## src/rtl/bit_nibble_fifo_ctrl_pkg.sv

```systemverilog
// ============================================================================
// Module   : bit_nibble_fifo_ctrl_pkg
// Brief    : Shared RAM geometry and output-buffer state encoding for the
//            bit-in / nibble-out FIFO controller.
// Revision : 1.0 - initial release
// ============================================================================
`default_nettype none

package bit_nibble_fifo_ctrl_pkg;

   localparam int BIT_AW     = 12;
   localparam int NIB_AW     = 10;
   localparam int DEPTH_BITS = 4096;
   localparam int FILL_W     = BIT_AW + 1;

   typedef enum logic [1:0] {
      SKID_EMPTY = 2'd0,
      SKID_ONE   = 2'd1,
      SKID_TWO   = 2'd2
   } skid_state_e;

endpackage

`default_nettype wire

```

## src/rtl/bit_nibble_fifo_ctrl_nibble_skid2.sv

```systemverilog
// ============================================================================
// Module   : nibble_skid2
// Brief    : Two-entry register FIFO holding nibbles returned by RAM port B.
// Revision : 1.0 - initial release
// ============================================================================
`default_nettype none

module nibble_skid2
   import bit_nibble_fifo_ctrl_pkg::*;
(
   input  logic       clk_i,
   input  logic       rst_i,
   input  logic       push_i,
   input  logic [3:0] data_i,
   input  logic       pop_i,
   output logic [3:0] data_o,
   output logic       valid_o,
   output logic       full_o,
   output logic [1:0] level_o
);

   skid_state_e state_q, state_d;
   logic [3:0]  head_q, head_d;
   logic [3:0]  tail_q, tail_d;

   always_ff @(posedge clk_i or posedge rst_i) begin
      if (rst_i) begin
         state_q <= SKID_EMPTY;
         head_q  <= 4'd0;
         tail_q  <= 4'd0;
      end else begin
         state_q <= state_d;
         head_q  <= head_d;
         tail_q  <= tail_d;
      end
   end

   always_comb begin
      state_d = state_q;
      head_d  = head_q;
      tail_d  = tail_q;
      case (state_q)
         SKID_EMPTY: begin
            if (push_i) begin
               state_d = SKID_ONE;
               head_d  = data_i;
            end
         end
         SKID_ONE: begin
            case ({push_i, pop_i})
               2'b10: begin
                  state_d = SKID_TWO;
                  tail_d  = data_i;
               end
               2'b01:   state_d = SKID_EMPTY;
               2'b11:   head_d  = data_i;
               default: state_d = SKID_ONE;
            endcase
         end
         SKID_TWO: begin
            // The issue rule in the parent guarantees no push arrives here.
            if (pop_i) begin
               state_d = SKID_ONE;
               head_d  = tail_q;
            end
         end
         default: state_d = SKID_EMPTY;
      endcase
   end

   assign data_o  = head_q;
   assign valid_o = (state_q != SKID_EMPTY);
   assign full_o  = (state_q == SKID_TWO);
   assign level_o = (state_q == SKID_TWO) ? 2'd2 :
                    (state_q == SKID_ONE) ? 2'd1 : 2'd0;

   a_no_push_when_two: assert property (
      @(posedge clk_i) disable iff (rst_i) !(push_i && state_q == SKID_TWO));

endmodule

`default_nettype wire

```

## src/rtl/bit_nibble_fifo_ctrl.sv

```systemverilog
// ============================================================================
// Module   : bit_nibble_fifo_ctrl
// Brief    : Drives a 4096x1 / 1024x4 dual-port RAM as a serial-bit-in,
//            nibble-out FIFO with a valid/ready output.
// Revision : 1.0 - initial release
// ============================================================================
`default_nettype none

module bit_nibble_fifo_ctrl
   import bit_nibble_fifo_ctrl_pkg::*;
(
   input  logic                CLK,
   input  logic                RST,
   input  logic                DIN,
   input  logic                DIN_VALID,
   output logic                DIN_READY,
   output logic [3:0]          DOUT,
   output logic                DOUT_VALID,
   input  logic                DOUT_READY,
   output logic [FILL_W-1:0]   FILL,
   output logic [BIT_AW-1:0]   ADDRA,
   output logic                DIA,
   output logic                ENA,
   output logic                WEA,
   output logic                RSTA,
   output logic [NIB_AW-1:0]   ADDRB,
   output logic [3:0]          DIB,
   output logic                WEB,
   output logic                RSTB,
   output logic                ENB,
   input  logic [3:0]          DOB
);

   logic [FILL_W-1:0] wr_ptr_q, wr_ptr_d;
   logic [NIB_AW:0]   rd_ptr_q, rd_ptr_d;
   logic              inflight_q, inflight_d;

   logic [FILL_W-1:0] fill_w;
   logic              accept_w;
   logic              avail_w;
   logic              pop_w;
   logic              issue_w;
   logic [2:0]        occ_w;
   logic [1:0]        held_w;
   logic              skid_full_w;
   logic              skid_valid_w;
   logic [3:0]        skid_data_w;

   always_ff @(posedge CLK or posedge RST) begin
      if (RST) begin
         wr_ptr_q   <= '0;
         rd_ptr_q   <= '0;
         inflight_q <= 1'b0;
      end else begin
         wr_ptr_q   <= wr_ptr_d;
         rd_ptr_q   <= rd_ptr_d;
         inflight_q <= inflight_d;
      end
   end

   // Fill counts only RAM-resident bits; issued nibbles have already left.
   assign fill_w   = wr_ptr_q - {rd_ptr_q, 2'b00};
   assign accept_w = DIN_VALID & DIN_READY;
   assign avail_w  = (fill_w >= FILL_W'(4));
   assign pop_w    = skid_valid_w & DOUT_READY;
   assign occ_w    = {1'b0, held_w} + {2'b00, inflight_q} - {2'b00, pop_w};
   assign issue_w  = avail_w & (occ_w < 3'd2);

   always_comb begin
      wr_ptr_d   = wr_ptr_q;
      rd_ptr_d   = rd_ptr_q;
      inflight_d = issue_w;
      if (accept_w) wr_ptr_d = wr_ptr_q + FILL_W'(1);
      if (issue_w)  rd_ptr_d = rd_ptr_q + (NIB_AW+1)'(1);
   end

   nibble_skid2 u_skid (
      .clk_i   (CLK),
      .rst_i   (RST),
      .push_i  (inflight_q),
      .data_i  (DOB),
      .pop_i   (pop_w),
      .data_o  (skid_data_w),
      .valid_o (skid_valid_w),
      .full_o  (skid_full_w),
      .level_o (held_w)
   );

   a_no_issue_into_full: assert property (
      @(posedge CLK) disable iff (RST) !(skid_full_w && !pop_w && issue_w));

   assign DIN_READY  = (fill_w < FILL_W'(DEPTH_BITS));
   assign DOUT       = skid_data_w;
   assign DOUT_VALID = skid_valid_w;
   assign FILL       = fill_w;
   assign ADDRA      = wr_ptr_q[BIT_AW-1:0];
   assign DIA        = DIN;
   assign ENA        = accept_w;
   assign WEA        = accept_w;
   assign RSTA       = 1'b0;
   assign ADDRB      = rd_ptr_q[NIB_AW-1:0];
   assign DIB        = 4'd0;
   assign WEB        = 1'b0;
   assign RSTB       = 1'b0;
   assign ENB        = issue_w;

endmodule

`default_nettype wire

```

## config.mk

```make
export PLATFORM = ihp-sg13g2
export DESIGN_NAME = bit_nibble_fifo_ctrl
export DESIGN_NICKNAME = d
export VERILOG_FILES = /design/src/rtl/bit_nibble_fifo_ctrl_pkg.sv /design/src/rtl/bit_nibble_fifo_ctrl_nibble_skid2.sv /design/src/rtl/bit_nibble_fifo_ctrl.sv
export SDC_FILE = /design/constraint.sdc
export NUM_CORES = 1
export LEC_CHECK = 0
export CORE_ASPECT_RATIO = 1.75
export CORE_MARGIN = 22
export CORE_UTILIZATION = 45
export DETAILED_ROUTE_END_ITERATION = 8
export DONT_BUFFER_PORTS = 1
export PLACE_DENSITY = 0.69
export SLEW_MARGIN = 10
export SYNTH_ARGS = -nofsm -noshare
export SYNTH_HDL_FRONTEND = slang
export SYNTH_SLANG_ARGS = --single-unit
```

## constraint.sdc

```tcl
create_clock -name CLK -period 5.6 [get_ports CLK]
set_input_delay 0.28 -clock CLK [delete_from_list [all_inputs] [get_ports CLK]]
set_output_delay 0.28 -clock CLK [all_outputs]
set_load 0.05 [all_outputs]
```

# Word-level counts from Yosys, hierarchy flattened
# Index checks and enable logic that the tools add are counted.
# word_totals
register_bits	35
inputBits	9
out_inout_bits	52
wordCells	42
# classes
n_addsub	5
magnitude_cmp	3
eq_ne	9
mux	10
bitwise_logic	3
reduce_logical	6
# ops
operator	n
adder 13 x 1 -> 13 bit (second input constant)	1
>= comparator 13 x 3 -> 1 bit (second input constant)	1
less-than comparator 13 bit (second input constant)	1
subtractor 13 bit	1
two-way mux 4 bit	3
one-hot mux 2 bit (3 select lines)	2
one-hot mux 4 bit (3 select lines)	1
adder 11 x 1 -> 11 bit (second input constant)	1
!= test 2 bit (second input constant)	4
equality test 2 bit (second input constant)	3
two-way mux 2 bit	3
equality test 2 x 1 -> 1 bit (second input constant)	2
AND reduction 4 bit	1
adder 2 x 1 -> 3 bit	1
AND 1 bit	3
less-than comparator 3 x 2 -> 1 bit (second input constant)	1
AND reduction 3 bit	1
nonzero test 3 bit	1
subtractor 3 x 1 -> 3 bit	1
zero test 2 bit	1
AND reduction 2 bit	1
nonzero test 2 bit	1
two-way mux 1 bit	1

# Longest topological paths before layout
# Gate-level depths: netlist (run 1).
# logic_depth
depth_word	7
ltp_mapped	12

# Cells and area by module
# A second synthesis (run 1) with hierarchy kept.
# hier_totals
cells_unflattened	304
hier_area_um2	4586.7
# modules_own_cells
module	n_inst	cells_per_inst	area_each_um2	seq_area_each_um2
bit_nibble_fifo_ctrl	1	263	3705.0	1224.7
nibble_skid2	1	41	881.8	489.9

# Worst setup path before layout (run 1)
# No wires, ideal clock.
# synth_timing
path_type	reg2out
start	register rd_ptr_q[0]
end	output port WEA
t_arrival_ns	1.843
required_time_ns	5.320
slack_ns	3.477
path_stages_with_launch	11
n_path_buf	1
path_cell_list	dfrbpq_1 > nor2b_2 > a221oi_1 > or2_1 > nand3_1 > a21oi_2 > a221oi_1 > or3_1 > nand2_2 > and2_1 > buf_1
# synth_between
elab_chain_cells	3
# synth_lines
item	line	source
from (decl)	bit_nibble_fifo_ctrl.sv:35	logic [NIB_AW:0] rd_ptr_q, rd_ptr_d;
from (signal assigned)	bit_nibble_fifo_ctrl.sv:56	rd_ptr_q <= rd_ptr_d;
subtractor 13 bit	bit_nibble_fifo_ctrl.sv:62	assign fill_w = wr_ptr_q - {rd_ptr_q, 2'b00};
less-than comparator 13 bit	bit_nibble_fifo_ctrl.sv:92	assign DIN_READY = (fill_w < FILL_W'(DEPTH_BITS));
AND 1 bit	bit_nibble_fifo_ctrl.sv:63	assign accept_w = DIN_VALID & DIN_READY;
to (decl)	bit_nibble_fifo_ctrl.sv:24	output logic WEA,
# Every way passes these cells.

# Final worst setup path (run 1)
# layout_timing
start	register wr_ptr_q[3]
end	output port WEA
# layout_between
elab_chain_cells	3
# layout_lines
item	line	source
from (decl)	bit_nibble_fifo_ctrl.sv:34	logic [FILL_W-1:0] wr_ptr_q, wr_ptr_d;
from (signal assigned)	bit_nibble_fifo_ctrl.sv:55	wr_ptr_q <= wr_ptr_d;
subtractor 13 bit	bit_nibble_fifo_ctrl.sv:62	
less-than comparator 13 bit	bit_nibble_fifo_ctrl.sv:92	
AND 1 bit	bit_nibble_fifo_ctrl.sv:63	
# Every way passes these cells.

==> summary.md, run 1 <==
| Metric | Value |
|---|---|
| Run status | `finished, final reports clean` |
| CP startpoint kind | `register` |
| Seq/Total Area, Yosys | `37.61%` |
| Synth Flop Type | `dfrbpq_1` |
| Placed Cells | `281` |
| Final Max Tran Viols | `0` |
| Core footprint | `10030 sq um` |
| Worst-Margin Slew | `0.5900 ns` |
| Tapcells | `0` |
| Period utilisation layout | `47.78%` |
| Hold Fails Final Rpt | `0` |
| DRT Wirelength | `8.766 mm` |
| GRT Metal3 Usage | `7.577%` |
| Crit-path max cell delay | `0.40 ns` |
| Area after DPL | `4306 sq um` |
| Static Leak | `361.6 nW` |
| Critical path arrival | `2.40 ns` |
| Yosys reg bits | `35` |
| Maximum VDD drop | `0.001018 V` |
| YS warnings | `1` |
| Die Y | `177.2 um` |
| Total Routing Usage GR | `6.036%` |
| Reg2Reg Setup Slack | `3.05 ns` |
| # resized after CTS | `0` |
| PwrDens | `261.9 nW/um^2` |
| Drt via density | `6.780` |
| Metal2 Use GR | `17.81%` |
| Portion of total power attributed to the clock network | `10.4%` |
| Die X | `120.1 um` |
| Final setup fails | `0` |
| Synth Area per Inst | `14.90 sq um` |
| CTS Buf Count | `9` |
| Area grow syn2layout | `-2.109%` |
| Clock Sinks | `35` |
| First-pass GRT wire length | `13.52 mm` |
| CTS Hold Bufs | `0` |
| Final instance area | `4463 sq um` |
| Sw Ratio | `43.03%` |
| Reg-to-Reg Start | `wr_ptr_q[3]$_DFFE_PP0P_` |
| Hold WC Path Type | `in -> reg` |
| Critical path origin | `wr_ptr_q[3]$_DFFE_PP0P_` |
| Vias in the first global route | `1837` |
| Layout cell share with drive strength beyond 1 | `6.780%` |
| Top cell type's share of synthesized area | `37.61%` |
| Synth unique cells | `37` |
| Synth Instances | `306` |
| Num rows | `35` |
| Total Nets Final | `301` |
| CP Data Required Time | `5.32 ns` |
| Dpl hpwl | `7.252 mm` |
| Clk Tree Root Cell | `buf_4` |
| Seq. cell area | `1715 sq um` |
| # fillers | `628` |
| CP Cell Sequence | `nand2b_2 -> a221oi_1 -> or2_1 -> nand3_1 -> a21oi_2 -> a221oi_1 -> o21ai_1 -> nand2_2 -> and2_1` |
| CTS tree | `built` |
| DRT iter0 DRCs | `159` |
| RSZ-0062 raised after global routing | `false` |
| FF-to-FF path depth | `11` |
| Mapped Area | `4560 sq um` |
| Post-CTS Setup Bufs | `0` |
| Critical path class | `reg -> out` |
| Max-cap viol count | `0` |
| Wirelength per Cell | `29.72 um` |
| Worst rel slew slack | `76.47%` |
| Most common cell on crit path | `a221oi_1` |
| CP max stage cell | `dfrbpq_1` |
| Internal cell power | `0.6656 mW` |
| Top cells by area, synth | `dfrbpq_1 38%, xnor2_1 8.9%, buf_1 5.4%` |
| Setup TNS Final | `0 ns` |
| Worst-Skew Late Latency | `0.22 ns` |
| Max clock buf depth | `2` |
| Largest net degree at the start of global routing | `11` |
| DRC Markers | `0` |
| Overflow after GRT | `0` |
| Final ANT Viol Nets | `0` |
| Top post-synthesis cells by count | `35 x dfrbpq_1, 34 x buf_1, 28 x xnor2_1, 19 x nor2_1` |
| Starting Density | `45.44%` |
| Most frequent cell after synthesis | `dfrbpq_1` |
| Pwr Total | `1.169 mW` |
| Routability congestion estimate | `0.5003` |
| Max-fanout violation count | `0` |
| Worst-path clk slew | `0.04 ns` |
| FMAX | `373.8 MHz` |
| Grt Metal4 use | `0.06763%` |
| Crit path max fanout | `8` |
| Multi-input gate area | `2397 sq um` |
| TritonRoute pass-1 iters | `4` |
| Total I/O pin count | `61` |
| Die ar. | `21280 sq um` |
| CP Capture Type | `primary output` |
| Worst setup path end | `WEA` |
| GRT Max-Usage Layer | `Metal2` |
| Via count | `2000` |
| H-tree depth | `3` |
| Buffers on Ports | `0` |
| Sequential fraction of design power | `51.4%` |
| Reg-to-reg endpoint | `wr_ptr_q[11]$_DFFE_PP0P_` |
| Skew final | `0.005961 ns` |
| Sw power | `0.5031 mW` |
| Dominant cell type by area after synthesis | `dfrbpq_1` |
| Antenna violations before repair | `0` |
| Fin cells | `295` |
| Combinational share of power | `38.1%` |
| ANT cells | `0` |
| Tmin final | `2.676 ns` |
worst min-delay path by stage:
stage,cells past startpoint,start,slack [ns],endpoint
after floorplan,1,rd_ptr_q[10]$_DFFE_PP0P_,0.27,rd_ptr_q[10]$_DFFE_PP0P_
after global placement,1,rd_ptr_q[10]$_DFFE_PP0P_,0.28,rd_ptr_q[10]$_DFFE_PP0P_
after detailed placement,1,wr_ptr_q[12]$_DFFE_PP0P_,0.29,wr_ptr_q[12]$_DFFE_PP0P_
after CTS,1,DOUT_READY,0.1,u_skid.state_q[1]$_DFFE_PP0P_
after global routing,1,DOUT_READY,0.09,u_skid.state_q[1]$_DFFE_PP0P_
final,1,DOUT_READY,0.11,u_skid.state_q[1]$_DFFE_PP0P_
stage by stage:
step / hold slack (ns) / utilization, % / setup slack (ns)
floorplan: 0.2659 / - / 3.477
global placement: 0.2774 / 42.91 / 3.079
detailed placement: 0.2873 / 42.91 / 3.054
CTS: 0.09634 / 44.48 / 2.907
global route: 0.08825 / 44.48 / 2.710
finish: 0.1080 / 44.48 / 2.924
cells in the final DEF (no fill, tap or decap), drive strengths merged, types with 6 or more instances in the layout:
master | synthesis | routed
dfrbpq | 35 | 35
xnor2 | 28 | 28
nor2 | 19 | 19
buf | 41 | 19
inv | 13 | 18
nand2 | 16 | 16
nand2b | 16 | 16
o21ai | 15 | 15
nor2b | 15 | 15
mux2 | 13 | 13
nand3 | 13 | 13
a21oi | 13 | 13
xor2 | 10 | 10
nor3 | 10 | 10
or2 | 8 | 8
nand4 | 7 | 7
tielo | 1 | 7
a221oi | 6 | 6
cells by family after synthesis:
kind of cell / count (synthesis) / share of synthesized area (%)
buf+inv: 54 / 9.670
other cells: 1 / 0.1592
flops: 35 / 37.61
xor+xnor: 38 / 12.10
simple gates: 123 / 25.47
mux: 13 / 5.173
compound gates: 42 / 9.827
layout make-up:
class	count	share of cell area (%)
Timing Repair Buffer	10	1.626
Tie cell	7	1.138
Multi-Input combinational cell	216	53.70
Inverter	13	1.585
Clock inverter	5	0.6098
Clock buffer	9	2.927
Sequential cell	35	38.41
per-layer routing:
metal,wire [um],vias up,part of all wire (%)
Metal5,0,-,0
Metal4,427,0,4.9
Metal3,3305,77,38
Metal2,5033,913,57
Metal1,-,1010,-
registers in the layout, summed over array words and instances, names as in the netlist:
register	cells
wr_ptr_q	13
rd_ptr_q	11
u_skid.data_o	4
u_skid.tail_q	4
u_skid.state_q	2
inflight_q	1
power by group through the flow:
stage | clock network [mW] | registers [mW] | logic, mW
finish | 0.122 | 0.601 | 0.446
detailed placement | 0 | 0.610 | 0.448
CTS | 0.125 | 0.606 | 0.449
global placement | 0 | 0.609 | 0.444
floorplan | 0 | 0.519 | 0.475
global route | 0.135 | 0.616 | 0.486
critical path: cells and delay by family, from the launching register on:
family | cells | cell delay (ns)
compound gates | 4 | 0.74
simple gates | 5 | 1.04
flops | 1 | 0.40
Power figures use the tool's default switching activity.
==> run 2, diff against run 1 <==
--- a/config.mk
+++ b/config.mk
@@ -5,12 +5,13 @@
 export SDC_FILE = /design/constraint.sdc
 export NUM_CORES = 1
 export LEC_CHECK = 0
+export ABC_AREA = 1
 export CORE_ASPECT_RATIO = 1.75
 export CORE_MARGIN = 22
 export CORE_UTILIZATION = 45
 export DETAILED_ROUTE_END_ITERATION = 8
 export DONT_BUFFER_PORTS = 1
-export PLACE_DENSITY = 0.69
+export PLACE_DENSITY = 0.71
 export SLEW_MARGIN = 10
 export SYNTH_ARGS = -nofsm -noshare
 export SYNTH_HDL_FRONTEND = slang
==> constraint.sdc (replaced) <==
create_clock -name CLK -period 2.4 [get_ports CLK]
set_input_delay 0.12 -clock CLK [delete_from_list [all_inputs] [get_ports CLK]]
set_output_delay 0.12 -clock CLK [all_outputs]
set_load 0.05 [all_outputs]
==> summary.md, run 2 <==
| Metric | Value |
|---|---|
| ANT cells | `0` |
| Placed Cells | `343` |
| CP Data Required Time | `2.28 ns` |
| Register bank with the most flops | `wr_ptr_q` |
| Reg-to-Reg Start | `rd_ptr_q[5]$_DFFE_PP0P_` |
| Routability congestion estimate | `0.5090` |
| Pwr Total | `2.768 mW` |
| CP startpoint kind | `register` |
| Top post-synthesis cells by count | `66 x nand2_1, 55 x nor2_1, 46 x inv_1, 36 x buf_1, 35 x dfrbpq_1` |
| Mapped Area | `4278 sq um` |
| Most frequent cell after synthesis | `nand2_1` |
| Uppermost routed layer | `Metal4` |
| Max clock buf depth | `2` |
| Dpl ws | `0.4424 ns` |
| DRT iter0 DRCs | `93` |
| Vias in the first global route | `1905` |
| WL Metal3 | `2.957 mm` |
| Skew final | `0.007162 ns` |
| Top cell type's share of synthesized area | `40.08%` |
| Tmin final | `2.088 ns` |
| Wirelength per Cell | `22.19 um` |
| Critical path origin | `wr_ptr_q[4]$_DFFE_PP0P_` |
| Core footprint | `9161 sq um` |
| DRT Wirelength | `7.968 mm` |
| FMAX | `479.0 MHz` |
| Max-cap viol count | `0` |
| Final Max Tran Viols | `0` |
| YS warnings | `1` |
| Worst-path clk slew | `0.04 ns` |
| CP Capture Type | `primary output` |
| Hold WC Path Type | `in -> reg` |
| CTS tree | `built` |
| Total Nets Final | `365` |
| Period utilisation layout | `86.98%` |
| # fillers | `591` |
| Die Y | `173.0 um` |
| Metal4 WL | `150 um` |
| Antenna violations before repair | `0` |
| Area grow syn2layout | `4.071%` |
| Crit path max fanout | `8` |
| Layout cell share with drive strength beyond 1 | `9.192%` |
| Most common cell on crit path | `nand2_2` |
| CP Cell Sequence | `inv_2 -> nor2_1 -> inv_1 -> nand2_2 -> nand3_1 -> nand2_2 -> nand2_2 -> nand2_2 -> nand3_1 -> nand2_2 -> nand2_1 -> nand2_1 -> nand2_1 -> nor2_1 -> nor2b_1 -> nand2_2 -> nand2_2 -> buf_2 -> inv_1 -> buf_8` |
| Critical path arrival | `1.97 ns` |
| Total Routing Usage GR | `5.859%` |
| Worst-Margin Slew | `0.4828 ns` |
| TritonRoute pass-1 iters | `4` |
| Max-fanout violation count | `0` |
| Die X | `117.7 um` |
| WL Metal2 | `4.859 mm` |
| Synth Flop Type | `dfrbpq_1` |
| Worst rel slew slack | `80.75%` |
| Overflow after GRT | `0` |
| Most frequent cells in the layout | `66 x nand2_1, 55 x nor2_1, 51 x inv_1` |
| Synth Area per Inst | `12.47 sq um` |
| Hold Fails Final Rpt | `0` |
| Fin cells | `359` |
| Commonest non-fill, non-tap cell in the layout | `nand2_1` |
| Critical path class | `reg -> out` |
| First-pass GRT wire length | `12.79 mm` |
| Setup WS post-layout | `0.3124 ns` |
| Crit-path max cell delay | `0.21 ns` |
| CTS Buf Count | `9` |
| Via count | `1914` |
| Static Leak | `303.2 nW` |
| Tapcells | `0` |
| Num rows | `33` |
| Seq/Total Area, Yosys | `40.08%` |
| Hold_sp | `DOB[0]` |
| Synth Instances | `343` |
| PwrDens | `621.7 nW/um^2` |
| Run status | `finished, final reports clean` |
| Setup TNS Final | `0 ns` |
| Worst-Skew Late Latency | `0.23 ns` |
| Maximum VDD drop | `0.004850 V` |
| Dpl hpwl | `6.550 mm` |
| Largest net degree at the start of global routing | `9` |
| Drt via density | `5.331` |
| Clk Tree Root Cell | `buf_4` |
| Top cells by area, synth | `dfrbpq_1 40%, nand2_1 11%, nor2_1 9.3%` |
| Final setup fails | `0` |
| Final ANT Viol Nets | `0` |
| Largest regs | `wr_ptr_q: 13 flops, rd_ptr_q: 11 flops` |
| Die ar. | `20360 sq um` |
| Total I/O pin count | `61` |
| CP max stage cell | `dfrbpq_1` |
| RSZ-0062 raised after global routing | `false` |
| Clock Sinks | `35` |
| Buffers on Ports | `0` |
| H-tree depth | `3` |
| Dominant cell type by area after synthesis | `dfrbpq_1` |
| DRC Markers | `0` |
| Yosys reg bits | `35` |
| Post-CTS Setup Bufs | `0` |
| Max FFs per register | `13` |
| Starting Density | `46.70%` |
| Synth unique cells | `26` |
run 2: layout make-up:
class | instances | area [sq um] | area share, %
Clock buffer | 9 | 130.6 | 2.934
Clock inverter | 5 | 27.22 | 0.6112
Tie cell | 7 | 50.80 | 1.141
Inverter | 49 | 275.8 | 6.194
Multi-Input combinational cell | 219 | 1958 | 43.97
Sequential cell | 35 | 1716 | 38.55
Timing Repair Buffer | 35 | 293.9 | 6.601
run 2: path summary, 6_finish.rpt:
kind,to,slack [ns],cells past startpoint
worst max-delay path,ENB,0.31,20
worst min-delay path,u_skid.tail_q[0]$_DFFE_PP0P_,0.02,2
worst max register to register,wr_ptr_q[9]$_DFFE_PP0P_,0.49,15
worst min register to register,u_skid.tail_q[3]$_DFFE_PP0P_,0.29,2
max in group asynchronous,wr_ptr_q[5]$_DFFE_PP0P_,1.74,3
min in group asynchronous,inflight_q$_DFF_PP0_,0.13,1
run 2: through the flow:
step           util [%]  hold WS (ns)  cell area [sq um]
3_3_place_gp      46.46        0.2050               4257
2_1_floorplan         -        0.2021               4322
3_5_place_dp      46.46        0.2227               4257
4_1_cts           48.54       0.01717               4447
5_1_grt           48.60       0.01103               4453
6_report          48.60       0.02387               4453
run 2: metal layers:
layer / up-vias / track usage [%]
Metal5: - / 0
Metal2: 824 / 16.93
Metal3: 27 / 7.628
Metal4: 0 / 0
Metal1: 1063 / -
run 2: worst max-delay path: cells and delay by family, from the launching register on:
kind / cells / cell delay, ns
buf+inv: 5 / 0.40
simple gates: 15 / 1.13
flops: 1 / 0.21
run 2: where the power goes:
group	switching [mW]	internal [mW]
Sequential	0.147	1.02
Clock	0.149	0.144
Combinational	0.970	0.337
Total	1.27	1.50
run 2: cells by family after synthesis:
kind of cell / after synthesis / synth area share, %
flip-flops: 35 / 40.08
AO/OA/AOI/OAI: 23 / 5.171
buffers and inverters: 88 / 14.00
AND/OR/NAND/NOR: 171 / 32.10
XOR/XNOR: 25 / 8.482
other: 1 / 0.1696
run 2: repair_timing:
item | 4_1_cts | 5_1_grt
setup endpoints to repair | 0 | 1
hold endpoints to repair | 2 | 0
hold buffers | 2 | 0
gates resized for setup | 0 | 3
==> run 3, diff against run 2 <==
--- a/config.mk
+++ b/config.mk
@@ -11,8 +11,9 @@
 export CORE_UTILIZATION = 45
 export DETAILED_ROUTE_END_ITERATION = 8
 export DONT_BUFFER_PORTS = 1
-export PLACE_DENSITY = 0.71
+export PLACE_DENSITY = 0.69
 export SLEW_MARGIN = 10
 export SYNTH_ARGS = -nofsm -noshare
 export SYNTH_HDL_FRONTEND = slang
+export SYNTH_HIERARCHICAL = 1
 export SYNTH_SLANG_ARGS = --single-unit
==> constraint.sdc (replaced) <==
create_clock -name CLK -period 2 [get_ports CLK]
set_input_delay 0.1 -clock CLK [delete_from_list [all_inputs] [get_ports CLK]]
set_output_delay 0.1 -clock CLK [all_outputs]
set_load 0.05 [all_outputs]
==> summary.md, run 3 <==
| Metric | Value |
|---|---|
| DRT Wirelength | `8.717 mm` |
| Worst-path clk slew | `0.04 ns` |
| Max-cap viol count | `0` |
| Tapcells | `0` |
| Largest regs | `wr_ptr_q: 13 flops, rd_ptr_q: 11 flops` |
| Worst-Margin Slew | `0.4831 ns` |
| Mapped Area | `4523 sq um` |
| DRC Markers | `0` |
| Synth Area per Inst | `12.89 sq um` |
| TritonRoute pass-1 iters | `4` |
| Layout cell share with drive strength beyond 1 | `16.67%` |
| Max-fanout violation count | `0` |
| Top cells by area, synth | `dfrbpq_1 38%, nand2_1 16%, xnor2_1 9.3%` |
| Largest net degree at the start of global routing | `9` |
| Period utilisation layout | `98.04%` |
| Starting Density | `46.70%` |
| CP Capture Type | `primary output` |
| Compound-cell area share of the yosys netlist | `4.209%` |
| Crit path max fanout | `3` |
| Most frequent cell after synthesis | `nand2_1` |
| CP Data Required Time | `1.90 ns` |
| First-pass GRT wire length | `13.41 mm` |
| Most common cell on crit path | `nand2_2` |
| Buffers on Ports | `0` |
| Drt via density | `5.189` |
| Run status | `finished, final reports clean` |
| Dominant cell type by area after synthesis | `dfrbpq_1` |
| Synth unique cells | `27` |
| Max clock buf depth | `2` |
| Area after DPL | `4598 sq um` |
| Num rows | `34` |
| Skew final | `0.006966 ns` |
| Routability congestion estimate | `0.5094` |
| Xor and xnor area share after synthesis | `11.55%` |
| Vias in the first global route | `2048` |
| ANT cells | `0` |
| Total I/O pin count | `61` |
| Critical path arrival | `1.86 ns` |
| Worst rel slew slack | `80.73%` |
| Crit-path max cell delay | `0.21 ns` |
| Wirelength per Cell | `21.37 um` |
| Die ar. | `21160 sq um` |
| Top cell type's share of synthesized area | `37.91%` |
| CP top delay family | `simple AND/OR/NAND/NOR gates` |
| Worst-Skew Late Latency | `0.23 ns` |
| YS warnings | `4` |
| Yosys reg bits | `35` |
| Seq/Total Area, Yosys | `37.91%` |
| Final ANT Viol Nets | `0` |
| Tmin final | `1.961 ns` |
| CTS tree | `built` |
| Top post-synthesis cells by count | `100 x nand2_1, 40 x inv_1, 35 x buf_1, 35 x dfrbpq_1, 29 x xnor2_1` |
| CP Cell Sequence | `inv_2 -> nor2_2 -> o21ai_1 -> nand2_1 -> nand2_2 -> nand2_2 -> nand3_1 -> nand3_1 -> nand2_2 -> buf_1 -> xor2_1 -> nor2_1 -> nor2b_2 -> nand2_2 -> nor2_2 -> nand2_2 -> nand2_2 -> buf_8 -> inv_8 -> buf_16` |
| Final instance area | `5336 sq um` |
| Synth Instances | `351` |
| Utilization after layout | `55.10%` |
| Clk Tree Root Cell | `buf_4` |
| Critical path class | `reg -> out` |
| Clock Sinks | `35` |
| CTS Buf Count | `9` |
| Synth Flop Type | `dfrbpq_1` |
| RSZ-0062 raised after global routing | `true` |
| DRT iter0 DRCs | `113` |
| Via count | `2117` |
| Commonest non-fill, non-tap cell in the layout | `nand2_1` |
| Total Nets Final | `414` |
| Die Y | `176.6 um` |
| Final setup fails | `0` |
| Antenna violations before repair | `0` |
| Dpl hpwl | `6.991 mm` |
| Post-synthesis mux area share | `0%` |
| Die X | `119.8 um` |
| Final Max Tran Viols | `0` |
| WP buf/inv | `5` |
| Register bank with the most flops | `wr_ptr_q` |
| Max FFs per register | `13` |
| CP startpoint kind | `register` |
| Total Routing Usage GR | `5.848%` |
| Most frequent cells in the layout | `86 x nand2_1, 54 x buf_1, 43 x inv_1` |
| Simple-gate share of the synthesized area | `31.21%` |
| Core footprint | `9685 sq um` |
| Hold Fails Final Rpt | `0` |
| Largest family of logic cells by synthesized area | `simple AND/OR/NAND/NOR gates` |
| H-tree depth | `3` |
| Overflow after GRT | `0` |
| Setup TNS Final | `0 ns` |
| Area grow syn2layout | `17.97%` |
| CP max stage cell | `dfrbpq_2` |
| Hold WC Path Type | `in -> reg` |
| FMAX | `510.0 MHz` |
==> run 3: final timing paths <==
kind                                              start                            to  slack (ns)  depth (start not counted)
setup / recovery                rd_ptr_q[1]$_DFFE_PP0P_                           ENB        0.04                         20
hold / removal                                   DOB[3]  u_skid/data_o[3]$_DFFE_PP0P_        0.06                          4
setup reg to reg                wr_ptr_q[3]$_DFFE_PP0P_       wr_ptr_q[2]$_DFFE_PP0P_        0.08                         23
hold reg to reg            u_skid/tail_q[0]$_DFFE_PP0P_  u_skid/tail_q[0]$_DFFE_PP0P_        0.29                          2
max in group asynchronous                           RST       rd_ptr_q[3]$_DFFE_PP0P_        1.55                          2
min in group asynchronous                           RST  u_skid/data_o[1]$_DFFE_PP0P_        0.10                          1
==> run 3: logic make-up after synthesis <==
kind of cell / count (synthesis)
AND/OR/NAND/NOR: 175
buffers and inverters: 84
XOR/XNOR: 36
flip-flops: 35
AO/OA/AOI/OAI: 20
other: 1
==> run 3: final cells by class <==
cell class / count / area, sq um
inverter: 44 / 275.8
clock inverter: 5 / 27.22
timing repair buffer: 77 / 948.9
tie: 7 / 50.80
sequential: 35 / 1720
multi-input combinational: 231 / 2183
fill: 565 / 4349
clock buffer: 9 / 130.6
==> run 3: what timing repair did <==
action	4_1_cts	5_1_grt
endpoints found under the hold margin	4	0
endpoints found under the setup margin	8	29
hold buffers	4	0
gates resized for setup	8	48
pin swaps	4	10
setup buffers	7	17
==> run 3: through the flow <==
| stage | hold slack [ns] | setup slack [ns] | cells |
|---|---|---|---|
| detailed placement | 0.2002 | -0.004696 | 369 |
| global route | 0.05117 | -0.1425 | 408 |
| CTS | 0.05229 | 0.004213 | 394 |
| global placement | 0.2002 | 0.06215 | 369 |
| finish | 0.05906 | 0.03921 | 408 |
| floorplan | 0.2087 | 0.01206 | 357 |
==> run 3: worst register-to-register path, stage by stage (launching register included) <==
cell and delay, ns:
dfrbpq_2 0.22, inv_4 0.03, nor2_2 0.07, inv_2 0.04, o21ai_1 0.06, nand2_1 0.09
nand2_2 0.05, nand2_2 0.05, nand3_1 0.06, nand3_1 0.12, nand2_2 0.07, nand2_2 0.05
nand2_2 0.04, nand3_1 0.10, nand2_2 0.07, nand2_2 0.07, xnor2_1 0.13, nor2b_2 0.08
buf_8 0.10, buf_8 0.08, buf_16 0.07, buf_8 0.07, nand2_2 0.04, o21ai_1 0.04
==> run 3: layer usage <==
metal | track usage (%) | up-vias | wire length, um
Metal2 | 16.91 | 884 | 5230
Metal4 | 0 | 0 | 230
Metal3 | 7.628 | 52 | 3256
Metal5 | 0 | - | 0
Metal1 | - | 1181 | -
Power of run 3 is left out: the tool's default activity adds up to more than one toggle a clock period on the data nets, which glitch-free logic cannot reach.
